<file path="config.mk">
export PLATFORM = ihp-sg13g2
export DESIGN_NAME = demux_nway_reg_chip
export DESIGN_NICKNAME = d
export VERILOG_FILES = /design/src/rtl/demux_nway_reg_chip.sv
export SDC_FILE = /design/constraint.sdc
export NUM_CORES = 1
export LEC_CHECK = 0
export ABC_AREA = 1
export BUFFER_PORTS_ARGS = -buffer_cell sg13g2_buf_2
export CORE_MARGIN = 20
export CORE_UTILIZATION = 49
export DETAILED_ROUTE_END_ITERATION = 12
export GPL_TIMING_DRIVEN = 0
export PLACE_DENSITY_LB_ADDON = 0.15
export SLEW_MARGIN = 20
export SYNTH_ARGS = -nofsm -noshare
export SYNTH_HDL_FRONTEND = slang
export SYNTH_SLANG_ARGS = --single-unit
</file>
<file path="constraint.sdc">
create_clock -name clk -period 1.1 [get_ports clk]
set_input_delay 0.165 -clock clk [delete_from_list [all_inputs] [get_ports clk]]
set_output_delay 0.165 -clock clk [all_outputs]
set_load 0.005 [all_outputs]
</file>
<file path="src/rtl/demux_nway_reg_chip.sv">
`default_nettype none
// ============================================================================
// Module      : demux_nway_reg_chip
// Description : Registered N-way demultiplexer with a valid/ready handshake
//               on every channel. Each input word goes to the channel named
//               by in_sel, or to all channels when in_bcast is high. Every
//               output channel has a one-entry holding register, so a stalled
//               sink does not block traffic to the other channels. A word
//               whose select is out of range is accepted and then discarded.
//               Each discard is counted by a saturating counter.
// Ports       : clk, reset      - rising-edge clock; synchronous active-high
//                                  reset
//               in_valid/ready  - input handshake
//               in_data         - input word (WIDTH bits)
//               in_sel          - destination channel index (SELW bits)
//               in_bcast        - write the word to all N channels
//               out_valid/ready - per-channel handshake (N bits each)
//               out_data        - channel k is at [k*WIDTH +: WIDTH]
//               drop            - one-cycle pulse after a discarded word
//               drop_count      - saturating 8-bit count of discarded words
// Revision    : 1.0 - initial release
// ============================================================================
module demux_nway_reg_chip #(
    parameter int WIDTH = 16,
    parameter int N     = 8,
    parameter int SELW  = 3     // 2**SELW must be >= N
) (
    input  logic                 clk,
    input  logic                 reset,
    input  logic                 in_valid,
    output logic                 in_ready,
    input  logic [WIDTH-1:0]     in_data,
    input  logic [SELW-1:0]      in_sel,
    input  logic                 in_bcast,
    output logic [N-1:0]         out_valid,
    input  logic [N-1:0]         out_ready,
    output logic [N*WIDTH-1:0]   out_data,
    output logic                 drop,
    output logic [7:0]           drop_count
);

    localparam int          C_NPAD   = 2**SELW;
    localparam int unsigned C_N      = N;
    localparam logic [7:0]  C_CNTMAX = 8'hFF;

    logic [N-1:0]      r_valid;
    logic [N-1:0]      w_free;
    logic [C_NPAD-1:0] w_free_pad;
    logic              w_in_range;
    logic              w_accept;
    logic              w_drop_acc;
    logic              r_drop;
    logic [7:0]        r_drop_count;

    // A channel can take a new word if it is empty or is being drained
    // on this edge. Drain and refill on the same edge gives full throughput.
    assign w_free = ~r_valid | out_ready;

    // Widen the free vector to the full select range so that indexing with an
    // out-of-range select stays within the vector.
    always_comb begin
        w_free_pad         = '0;
        w_free_pad[N-1:0]  = w_free;
    end

    assign w_in_range = (32'(in_sel) < C_N);

    always_comb begin
        in_ready = 1'b1;                    // out-of-range words are discarded
        if (in_bcast) begin
            in_ready = &w_free;
        end else if (w_in_range) begin
            in_ready = w_free_pad[in_sel];
        end
    end

    assign w_accept   = in_valid & in_ready;
    assign w_drop_acc = w_accept & ~in_bcast & ~w_in_range;

    generate
        for (genvar k = 0; k < N; k++) begin : g_chan
            logic             w_load;
            logic [WIDTH-1:0] r_data;

            assign w_load = w_accept &
                            (in_bcast | (w_in_range && (in_sel == SELW'(k))));

            always_ff @(posedge clk) begin
                if (reset) begin
                    r_valid[k] <= 1'b0;
                    r_data     <= '0;
                end else if (w_load) begin
                    r_valid[k] <= 1'b1;
                    r_data     <= in_data;
                end else if (r_valid[k] && out_ready[k]) begin
                    // An empty channel shows zero on its data slice.
                    r_valid[k] <= 1'b0;
                    r_data     <= '0;
                end
            end

            assign out_data[k*WIDTH +: WIDTH] = r_data;
        end
    endgenerate

    always_ff @(posedge clk) begin
        if (reset) begin
            r_drop       <= 1'b0;
            r_drop_count <= '0;
        end else begin
            r_drop <= w_drop_acc;
            if (w_drop_acc && (r_drop_count != C_CNTMAX)) begin
                r_drop_count <= r_drop_count + 8'd1;
            end
        end
    end

    assign out_valid  = r_valid;
    assign drop       = r_drop;
    assign drop_count = r_drop_count;

endmodule
`default_nettype wire

</file>
==> impl_results.md, run 1 <==
* Hold WS at between 30 and 40 ps
* Vias per cell at 5.503
* Ant diodes at 0
* Initial Util at around half
* LEAKAGE at 568.1 nW
* Clk Latency, worst-skew pair at around 380 ps
* Worst Skew at 13.24 ps
* First-pass GRT wire length at about 52,000 µm
* Area growth syn-to-layout at 58.16%
* Share of layout cells above drive strength 1 at approximately 52%
* GR Util Metal2 at 28.63%
* Crit path kind: flop to flop
* Placer Congestion at between 0.5 and 0.6
* Clock-pin slew on the worst setup and hold paths at about 30 ps
* Top-area cell type share of the netlist area at just over 50%
* Post-Syn Instances at just under 700
* Seq cells post-synth at about 140
* Die height at between 200 and 250 µm
* CTS max path bufs at 3
* Drt first pass iters at 5
* Worst setup margin at -287.1 ps
* Antenna violations before repair at 0
* Period minus WS final at between 1000 and 1500 ps
* Cell Area, Synth at between 0.01 and 0.015 mm²
* Metal4 layer usage reported by global route at less than 1%
* Peak VDD IR at 8.475 mV
* Critical Path End Type: flop
* CP arrival at 1630 ps
* Count of buffers from port buffering at 149
* DR vias at between 6,000 and 7,000
* Power, Total at approximately 15 mW
* Achievable frequency at between 700 and 800 MHz
* Tapcell count at 0
* Status: finished, violations left
* Synth area leaders: dfrbpq_1 52%, nand3_1 9.6%, a21oi_2 9.0%
* Class of the worst hold path: input port to flop
* Die width at approximately 200 µm
* Pins over their fanout limit at 1
* PD cells at ~760 mW/mm²
* GRT busiest layer: Metal2
* Area leader, netlist: dfrbpq_1
* H-tree level count at 5
* Slew Viols, Final at 0
* Post-DP HPWL at 24,020 µm
* Sink Count at 136
* Fin crit share at 126.1%
* Die area at a little over 0.04 mm²
* Worst EP required at around 1300 ps
* Routed wire length at 36,660 µm
* Iteration-0 DRC Markers at 290
* Synth cell types at 23
* Core area at between 0.02 and 0.03 mm²
* Overall routing resource usage at between 10 and 15%
* Crit path max fanout at 8
* Worst slew pin tran at around 300 ps
* Slew headroom at between 80 and 90%
* Post-DR wirelength/cell at about 32 µm
* Final Setup Violations at approximately 140
* Via count of the first global-routing pass at around 6,500
* Final Hold Vio Count at 0
* Setup tns final at -30,510 ps
* Layout Nets at between 1,000 and 1,500
* Yosys Warn Count at 1
* Num CTS Buffers at 49
* Mean area per synthesized cell at 18.70 µm²
* CTS root buf: buf_8
* FP Rows at 42
* CTS Hold Bufs at 0
* Largest net degree at the start of global routing at 17
* Grt ovf at 0
* RSZ-0062 raised after global routing: yes
* Maxcap violations at 0
* Failing checks: max-fanout violations, negative setup slack
* CTS tree: built
* Number of I/O pins at around 180
* DRC errors left at 0
* Metal3 Resource Use GR at about a fifth
* DRT antenna net count at 0
* Register area share after synthesis at between 50 and 60%
* Startpoint type of the worst setup path: flop
path summary, 6_finish.rpt:
kind / startpoint / to / slack (ps) / cells past startpoint
worst max-delay path: out_valid[7]$_SDFFE_PP0P_ / g_chan[4].r_data[7]$_SDFFE_PP0P_ / -290 / 14
worst min-delay path: in_data[15] / g_chan[3].r_data[15]$_SDFFE_PP0P_ / 30 / 3
worst max register to register: out_valid[7]$_SDFFE_PP0P_ / g_chan[4].r_data[7]$_SDFFE_PP0P_ / -290 / 14
worst min register to register: g_chan[0].r_data[4]$_SDFFE_PP0P_ / g_chan[0].r_data[4]$_SDFFE_PP0P_ / 300 / 2
layer usage:
| layer | share of wire [%] | vias up | routed length (µm) |
|---|---|---|---|
| Metal5 | 0.27 | - | 100 |
| Metal4 | 2.7 | 5 | 1003 |
| Metal3 | 44 | 171 | 16200 |
| Metal2 | 53 | 2975 | 19360 |
| Metal1 | - | 3222 | - |
cell type report:
| cell class | count | area (µm²) |
|---|---|---|
| Sequential cell | 136 | 6675 |
| Fill cell | 973 | 5362 |
| Multi-Input combinational cell | 454 | 5037 |
| Timing Repair Buffer | 273 | 4289 |
| Clock buffer | 49 | 1504 |
| Buffer | 71 | 1341 |
| Tie cell | 145 | 1052 |
| Inverter | 22 | 377.4 |
| Clock inverter | 8 | 43.55 |
state kept, by name, summed over array words and instances (netlist names):
name,count
g_chan.r_data,128
out_valid,8
cell families (layout without fill, tap and decap cells):
family	after synthesis	after routing	share of synthesized area (%)
AOI/OAI and AO/OA	145	145	13.63
buffers and inverters	95	423	12.33
DFF	136	136	51.86
other	2	145	0.1130
and+or+nand+nor	309	309	22.07
through the flow:
stage | setup slack [ps] | util (%) | std cells | cell area [µm²]
CTS | -267.1 | 76.49 | 1146 | 19640
detailed placement | -961.8 | 60.72 | 1027 | 15590
finish | -287.1 | 79.12 | 1158 | 20320
global route | -370.8 | 79.12 | 1158 | 20320
floorplan | -9.864 | - | 830 | 13890
global placement | -319.2 | 59.36 | 979 | 15240
worst max-delay path, cell delays in order, from the launching register on:
cell      delay [ps]
dfrbpq_2         180
nor2b_2          160
nor2_2            60
nor2_2            60
nand2_2           50
nand2_2           30
nand2_2           60
buf_8             90
nand3_1           60
buf_8             90
buf_16            80
buf_16            70
buf_16            70
nand3_1          120
a21oi_2           80
cells in the mapped netlist:
cell type,instances
a21oi_1,57
nand2b_1,1
inv_2,7
buf_16,8
inv_1,6
nor2_2,3
inv_4,1
nand2_2,90
buf_8,16
buf_1,32
tiehi,1
nor2b_2,1
dfrbpq_1,136
a21oi_2,80
nand3_1,136
buf_4,16
buf_2,1
and2_1,1
nand2_1,71
inv_16,8
tielo,1
o21ai_1,8
nor2_1,6
power by group:
part / switching, mW / internal (mW)
registers: 0.0910 / 7.03
clock network: 1.90 / 4.33
logic: 0.968 / 1.14
total: 2.96 / 12.5
cells in the final DEF (no fill, tap or decap), drive strengths merged:
cell / Yosys / final
buf: 73 / 393
nand2: 161 / 161
a21oi: 137 / 137
nand3: 136 / 136
tiehi: 1 / 136
dfrbpq: 136 / 136
inv: 22 / 30
tielo: 1 / 9
nor2: 9 / 9
o21ai: 8 / 8
nor2b: 1 / 1
nand2b: 1 / 1
and2: 1 / 1
what timing repair did:
action,CTS,global route
endpoints found under the hold margin,0,0
setup endpoints to repair,137,137
setup buffers,65,20
resized for setup,229,75
pin swaps,117,51
No activity file was read; power rests on OpenSTA's default activity.
==> run 2: changes to the inputs <==
--- a/config.mk
+++ b/config.mk
@@ -10,7 +10,6 @@
 export CORE_MARGIN = 20
 export CORE_UTILIZATION = 49
 export DETAILED_ROUTE_END_ITERATION = 12
-export GPL_TIMING_DRIVEN = 0
 export PLACE_DENSITY_LB_ADDON = 0.15
 export SLEW_MARGIN = 20
 export SYNTH_ARGS = -nofsm -noshare
==> constraint.sdc (replaced) <==
create_clock -name clk -period 1.5 [get_ports clk]
set_input_delay 0.225 -clock clk [delete_from_list [all_inputs] [get_ports clk]]
set_output_delay 0.225 -clock clk [all_outputs]
set_load 0.005 [all_outputs]
==> run 2 against run 1 <==
Compared with the run above: the flow finishes with violations (max-fanout violations); cell area is 17% lower; hold slack better by 43 ps; clock power is 27% lower; final cell count is 6.8% lower; first-iteration DRC count is 16% lower; worst setup slack better by 320 ps; critical path type is now flop to output port.
==> impl_results.md, run 2 (synthesis results as in run 1) <==
* Power, Total at 10.64 mW (-31%)
* CTS tree: built
* CP most frequent cell: nand2_2
* Placer Congestion at 0.5865 (+2.6%)
* Area growth syn-to-layout at 30.73%
* Biggest register: g_chan.r_data
* Slowest stage delay, CP at 180 ps (about the same)
* Comb pwr share at 8.3% (-5.4 points)
* Util after Layout at 65.40% (-14 points)
* Critical path's slowest cell: dfrbpq_2
* DRC errors left at 0 (unchanged)
* Reg2Reg Depth at 13 (-1)
* Num CTS Buffers at 49 (unchanged)
* Placed cell count at 1,013 (-1.4%)
* Clk Latency, worst-skew pair at 380 ps (about the same)
* Worst setup margin at 31.74 ps (+318.8 ps)
* CTS Hold Bufs at 0 (unchanged)
* DR vias at 5,693 (-11%)
* DRT antenna net count at 0 (unchanged)
* Startpoint type of the worst setup path: flop
* Worst Skew at 14.17 ps (+0.9301 ps)
* CP bufs+invs at 3 (-2)
* Sw frac at 18.43% (-0.70 points)
* CP arrival at 1240 ps (-390 ps)
* Slew Viols, Final at 0 (unchanged)
* Achievable frequency at just under 700 MHz
* Crit path max fanout at 4 (-4)
* Setup tns final at 0 ps (+30,510 ps)
* Status: finished, violations left
* Power Internal at 8.676 mW (-31%)
* Hold Crit Endpoint: out_valid[6]$_SDFFE_PP0P_
* Crit path kind: flop to output port
* Critical Path End Type: output port
* Die area at 0.04077 mm² (unchanged)
* R2r setup slk at 60 ps (+350 ps)
* Vias per cell at 5.276 (-4.1%)
* H-tree level count at 5 (unchanged)
* Tapcell count at 0 (unchanged)
* Ant diodes at 0 (unchanged)
* RSZ-0062 raised after global routing: yes
* Critical path depth at 9 (-5)
* Fin crit share at between 90% and 100%
* Drt first pass iters at 4 (-1)
* Post-DR wirelength/cell at 28.21 µm (-11%)
* Worst EP required at 1270 ps (-70 ps)
* Worst slew pin tran at 248.9 ps (-54.64 ps)
* Hold path depth at 4 (+1)
* Worst r2r src: out_valid[7]$_SDFFE_PP0P_
* Routed wire length at 30,440 µm (-17%)
* Cell Chain, Critical Path: nor2b_2 > nor2_2 > nor2_2 > nand2_2 > nand2_2 > nand2_2 > buf_1 > buf_2 > buf_2
* CTS max path bufs at 3 (unchanged)
* Final Hold Vio Count at 0 (unchanged)
* Failing checks: max-fanout violations
* Hold WS at 78.03 ps (+43.09 ps)
* Die width at 201.9 µm (unchanged)
* Max reg flops at 128 (unchanged)
* NetSw at 1.960 mW (-34%)
* Count of buffers from port buffering at 167 (+12%)
* R2R Path End: g_chan[1].r_data[13]$_SDFFE_PP0P_
* PD cells at 633.3 mW/mm² (-17%)
* Die height at 201.9 µm (unchanged)
* Grt ovf at 0 (unchanged)
* Layout Nets at 1,104 (-6.7%)
* Slew headroom at 90.08% (+2.2 points)
* Finished Layout Cells at 1,079 (-6.8%)
* Clock-pin slew on the worst setup and hold paths at 20 ps (about the same)
* Clock Power Share at 42.6% (+2.3 points)
* FP Rows at 42 (unchanged)
* Pre-CTS WS at -74.20 ps (+887.6 ps)
* First-pass GRT wire length at 45,530 µm (-13%)
* Sink Count at 136 (unchanged)
* CP delay by family, top: simple AND/OR/NAND/NOR gates
* Via count of the first global-routing pass at 6,026 (-7.2%)
* Peak VDD IR at 10.72 mV (+27%)
* Maxcap violations at 0 (unchanged)
* Period minus WS final at about 1500 ps
* Commonest non-fill, non-tap cell in the layout: buf_2
* Placed Area at 0.01512 mm² (-3.1%)
* Largest net degree at the start of global routing at 17 (unchanged)
* Hold_sp: out_ready[6]
* Core area at 0.02568 mm² (unchanged)
* Antenna violations before repair at 0 (unchanged)
* Final Cell Area at 0.01680 mm² (-17%)
* Post-DP HPWL at 22,510 µm (-6.3%)
* CTS root buf: buf_8
* Commonest non-fill, non-tap cells in the layout: 179 x buf_2, 136 x nand3_1, 136 x tiehi
* LEAKAGE at 674.0 nW (+19%)
* Share of layout cells above drive strength 1 at 42.08% (-9.8 points)
* Number of I/O pins at 177 (unchanged)
* Class of the worst hold path: input port to flop
* Flop pwr share at 49.1% (+3.0 points)
* Overall routing resource usage at 9.960% (-1.7 points)
* Pins over their fanout limit at 1 (unchanged)
* Initial Util at 50.03% (unchanged)
* Final Setup Violations at 0 (-100%)
* Iteration-0 DRC Markers at 245 (-16%)
run 2: how the worst max path moves through the flow:
stage                                          from                           endpoint  slack [ps]
after floorplan                           in_sel[0]  g_chan[4].r_data[12]$_SDFFE_PP0P_         320
after global placement                 out_ready[0]   g_chan[6].r_data[7]$_SDFFE_PP0P_         -40
after detailed placement                  in_sel[0]   g_chan[6].r_data[7]$_SDFFE_PP0P_         -70
after CTS                 out_valid[1]$_SDFFE_PP0P_                           in_ready           7
after global routing      out_valid[7]$_SDFFE_PP0P_                           in_ready         -60
final                     out_valid[7]$_SDFFE_PP0P_                           in_ready          30
run 2: final cells by class:
type | count | area [µm²]
Clock buffer | 49 | 1504
Clock inverter | 8 | 43.55
Sequential cell | 136 | 6672
Timing Repair Buffer | 265 | 2531
Fill cell | 1317 | 8885
Tie cell | 145 | 1052
Inverter | 22 | 370.1
Multi-Input combinational cell | 454 | 4623
run 2: per-layer routing:
layer   up-vias  GRT usage [%]  routed length (µm)
Metal4        4              0                 454
Metal3      105          15.82               13500
Metal2     2534          25.04               16400
Metal1     3050              -                   -
Metal5        -              0                  85
run 2: what timing repair did:
action                                  in CTS  in global routing
endpoints found under the setup margin       1                 65
resized for setup                            5                 18
pin swaps                                    5                  4
setup buffers                                6                  3
run 2: worst register-to-register path: cells and delay by family (launching register included):
kind	cells	stage delay, ps
AOI/OAI and AO/OA	1	80
DFF	1	180
buffers and inverters	4	420
and+or+nand+nor	8	610
run 2: power groups by stage:
stage                     combinational, mW  clock [mW]  sequential [mW]
final                                 0.879        4.53             5.22
after global placement                0.853           0             5.26
after detailed placement              0.860           0             5.26
after global routing                  0.971        4.73             5.24
after floorplan                       0.596           0             5.24
after CTS                             0.869        4.55             5.23
==> run 3: changes to the inputs <==
--- a/config.mk
+++ b/config.mk
@@ -5,12 +5,11 @@
 export SDC_FILE = /design/constraint.sdc
 export NUM_CORES = 1
 export LEC_CHECK = 0
-export ABC_AREA = 1
 export BUFFER_PORTS_ARGS = -buffer_cell sg13g2_buf_2
 export CORE_MARGIN = 20
 export CORE_UTILIZATION = 49
 export DETAILED_ROUTE_END_ITERATION = 12
-export PLACE_DENSITY_LB_ADDON = 0.15
+export PLACE_DENSITY_LB_ADDON = 0.05
 export SLEW_MARGIN = 20
 export SYNTH_ARGS = -nofsm -noshare
 export SYNTH_HDL_FRONTEND = slang
==> run 3 against run 2 <==
Compared with the run above: the flow finishes with violations (max-fanout violations, negative setup slack); non-clock buffer count shrank 2; synthesized cell count shrank 11%; register-to-register slack lost 20 ps; clock power shrank 0.9%; first-iteration DRC count grew 20%; critical path type unchanged; largest cell class unchanged; highest routed layer is now Metal4.
==> impl_results.md, run 3 <==
* Antenna violations before repair at 0 (unchanged)
* Reg2Reg Depth at 9 (-4)
* Initial Util at 50.17% (+0.14 points)
* Seq cells post-synth at 136 (unchanged)
* Iteration-0 DRC Markers at 293 (+20%)
* Tapcell count at 0 (unchanged)
* Metal4 layer usage reported by global route at 0.1361% (+0.14 points)
* Post-Syn Instances at 609 (-11%)
* Worst setup margin at -62.57 ps (-94.31 ps)
* Area leader, netlist: dfrbpq_1
* Num CTS Buffers at 49 (unchanged)
* Routed wire length at 27,010 µm (-11%)
* Slew Viols, Final at 0 (unchanged)
* H-tree level count at 5 (unchanged)
* Core area at 0.02208 mm² (-14%)
* Max reg flops at 128 (unchanged)
* Worst slew pin tran at 367.0 ps (+118.1 ps)
* First-pass GRT wire length at 40,120 µm (-12%)
* CTS max path bufs at 3 (unchanged)
* Die width at 190.4 µm (-5.7%)
* Clk Latency, worst-skew pair at 370 ps (about the same)
* Maxcap violations at 0 (unchanged)
* Util after Layout at 70.27% (+4.9 points)
* DR vias at 5,197 (-8.7%)
* Overall routing resource usage at 9.940% (-0.020 points)
* Critical Path End Type: output port
* CTS tree: built
* Die area at 0.03623 mm² (-11%)
* Placed cell count at 943 (-6.9%)
* Post-DR wirelength/cell at 26.43 µm (-6.3%)
* Synth cell types at 28 (+22%)
* Number of I/O pins at 177 (unchanged)
* Vias per cell at 5.085 (-3.6%)
* Sink Count at 136 (unchanged)
* Finished Layout Cells at 1,022 (-5.3%)
* LEAKAGE at 516.4 nW (-23%)
* Layout Nets at 1,047 (-5.2%)
* Filler cell count at 1,070 (-19%)
* Simple-gate portion of the synthesized area at 14.38% (-7.7 points)
* Grt ovf at 0 (unchanged)
* Setup tns final at -62.57 ps (-62.57 ps)
* Worst Skew at 7.371 ps (-6.804 ps)
* Largest net degree at the start of global routing at 17 (unchanged)
* Synth area leaders: dfrbpq_1 60%, o21ai_1 7.7%, a21o_1 6.0%
* Period minus WS final at 1563 ps (+94.31 ps)
* Via count of the first global-routing pass at 5,544 (-8.0%)
* Fin crit share at 104.2% (+6.3 points)
* Final Hold Vio Count at 0 (unchanged)
* Failing checks: max-fanout violations, negative setup slack
* R2r setup slk at 40 ps (-20 ps)
* Post-DP HPWL at 20,700 µm (-8.0%)
* Pins over their fanout limit at 1 (unchanged)
* CTS Hold Bufs at 0 (unchanged)
* Cell Area, Synth at 0.01108 mm² (-14%)
* DRT antenna net count at 0 (unchanged)
* Area growth syn-to-layout at 40.07%
* Worst EP required at 1270 ps (about the same)
* Register area share after synthesis at 60.15% (+8.3 points)
* PD cells at 679.7 mW/mm² (+7.3%)
* Mux contribution to synthesized area at 0% (unchanged)
* Placer Congestion at 0.5943 (+1.3%)
* Crit path max fanout at 3 (-1)
* Biggest register: g_chan.r_data
* Status: finished, violations left
* List of most frequent post-synthesis cells: 136 x dfrbpq_1, 94 x o21ai_1, 69 x inv_1, 64 x or2_1, 52 x a21o_1
* Ant diodes at 0 (unchanged)
* GR Util Metal2 at 24.17% (-0.87 points)
* Main synth FF type: dfrbpq_1
* Achievable frequency at 640.0 MHz (-6.0%)
* Count of buffers from port buffering at 167 (unchanged)
* Peak VDD IR at 8.876 mV (-17%)
* RSZ-0062 raised after global routing: yes
* Commonest non-fill, non-tap cell in the layout: buf_2
* DRC errors left at 0 (unchanged)
* Commonest non-fill, non-tap cells in the layout: 192 x buf_2, 136 x tiehi, 132 x dfrbpq_1
* Hold path depth at 3 (-1)
* Drt first pass iters at 4 (unchanged)
* Clock-pin slew on the worst setup and hold paths at 20 ps (about the same)
* CP arrival at 1340 ps (+100 ps)
* Mean area per synthesized cell at 18.19 µm² (-2.7%)
* Top-area cell type share of the netlist area at 60.15% (+8.3 points)
* Startpoint type of the worst setup path: flop
* Largest family of logic cells by synthesized area: compound AO/OA/AOI/OAI gates
* Share of layout cells above drive strength 1 at 26.52% (-16 points)
* GRT busiest layer: Metal2
* Post-synthesis compound-gate area fraction at 15.89% (+2.3 points)
* Yosys Warn Count at 1 (unchanged)
* XOR/XNOR Fraction of Synth Area at 0% (unchanged)
* Die height at 190.4 µm (-5.7%)
* Crit path kind: flop to output port
* Class of the worst hold path: input port to flop
* FP Rows at 39 (-7.1%)
* Top-count cell post-synth: dfrbpq_1
* Final Setup Violations at 1 (+1)
* CTS root buf: buf_8
* Power, Total at 10.55 mW (-0.85%)
* Slew headroom at 85.36% (-4.7 points)
* Metal3 Resource Use GR at 16.33% (+0.51 points)
-- run 3: metal layers --
| metal | routed length, µm | vias to the layer above | share of wire, % |
|---|---|---|---|
| Metal3 | 12280 | 95 | 45 |
| Metal2 | 14130 | 2343 | 52 |
| Metal1 | - | 2759 | - |
| Metal5 | 0 | - | 0 |
| Metal4 | 596 | 0 | 2.2 |
-- run 3: path summary, 6_finish.rpt --
path / to / startpoint
worst max register to register: g_chan[0].r_data[14]$_SDFFE_PP0P_ / out_valid[3]$_SDFFE_PP0P_
worst min-delay path: g_chan[0].r_data[15]$_SDFFE_PP0P_ / in_data[15]
worst min register to register: g_chan[2].r_data[8]$_SDFFE_PP0P_ / g_chan[2].r_data[8]$_SDFFE_PP0P_
worst max-delay path: in_ready / out_valid[0]$_SDFFE_PP0P_
-- run 3: logic make-up after synthesis --
family,after synthesis
simple gates,182
buf+inv,120
flops,136
compound gates,169
other cells,2
-- run 3: worst max-delay path: stages, from the launching register on --
cell	delay, ps
dfrbpq_1	200
nand2b_1	120
and4_1	150
a21o_2	150
a22oi_1	190
inv_1	80
buf_2	90
-- run 3: stage by stage --
step / setup WS, ps / instance area, µm² / hold WS, ps
after detailed placement: -85.57 / 13680 / 279.9
after global placement: -46.95 / 13680 / 270.4
final: -62.57 / 15510 / 101.1
after floorplan: 151.7 / 12110 / 270.2
after global routing: -142.5 / 15510 / 79.57
after CTS: -17.25 / 15340 / 84.63
-- run 3: repair_timing --
item	in CTS	in global routing
setup buffers	13	11
hold endpoints to repair	0	0
gates cloned	0	0
endpoints found under the setup margin	1	111
resized for setup	4	29
pin swaps	7	11
-- run 3: final cells by class --
cell class	instances	area, µm²	share of cell area, %
flip-flops and latches	136	6670	42.99
multi-input cells	351	3391	21.86
repair buffers	263	2471	15.93
clock buffers	49	1504	9.695
tie cells	145	1052	6.783
inverters	70	382.8	2.468
clock inverters	8	43.55	0.2807
-- run 3: where the power goes --
| group | internal [mW] | switching, mW |
|---|---|---|
| Combinational | 0.374 | 0.439 |
| Sequential | 5.17 | 0.0700 |
| Clock | 3.17 | 1.32 |
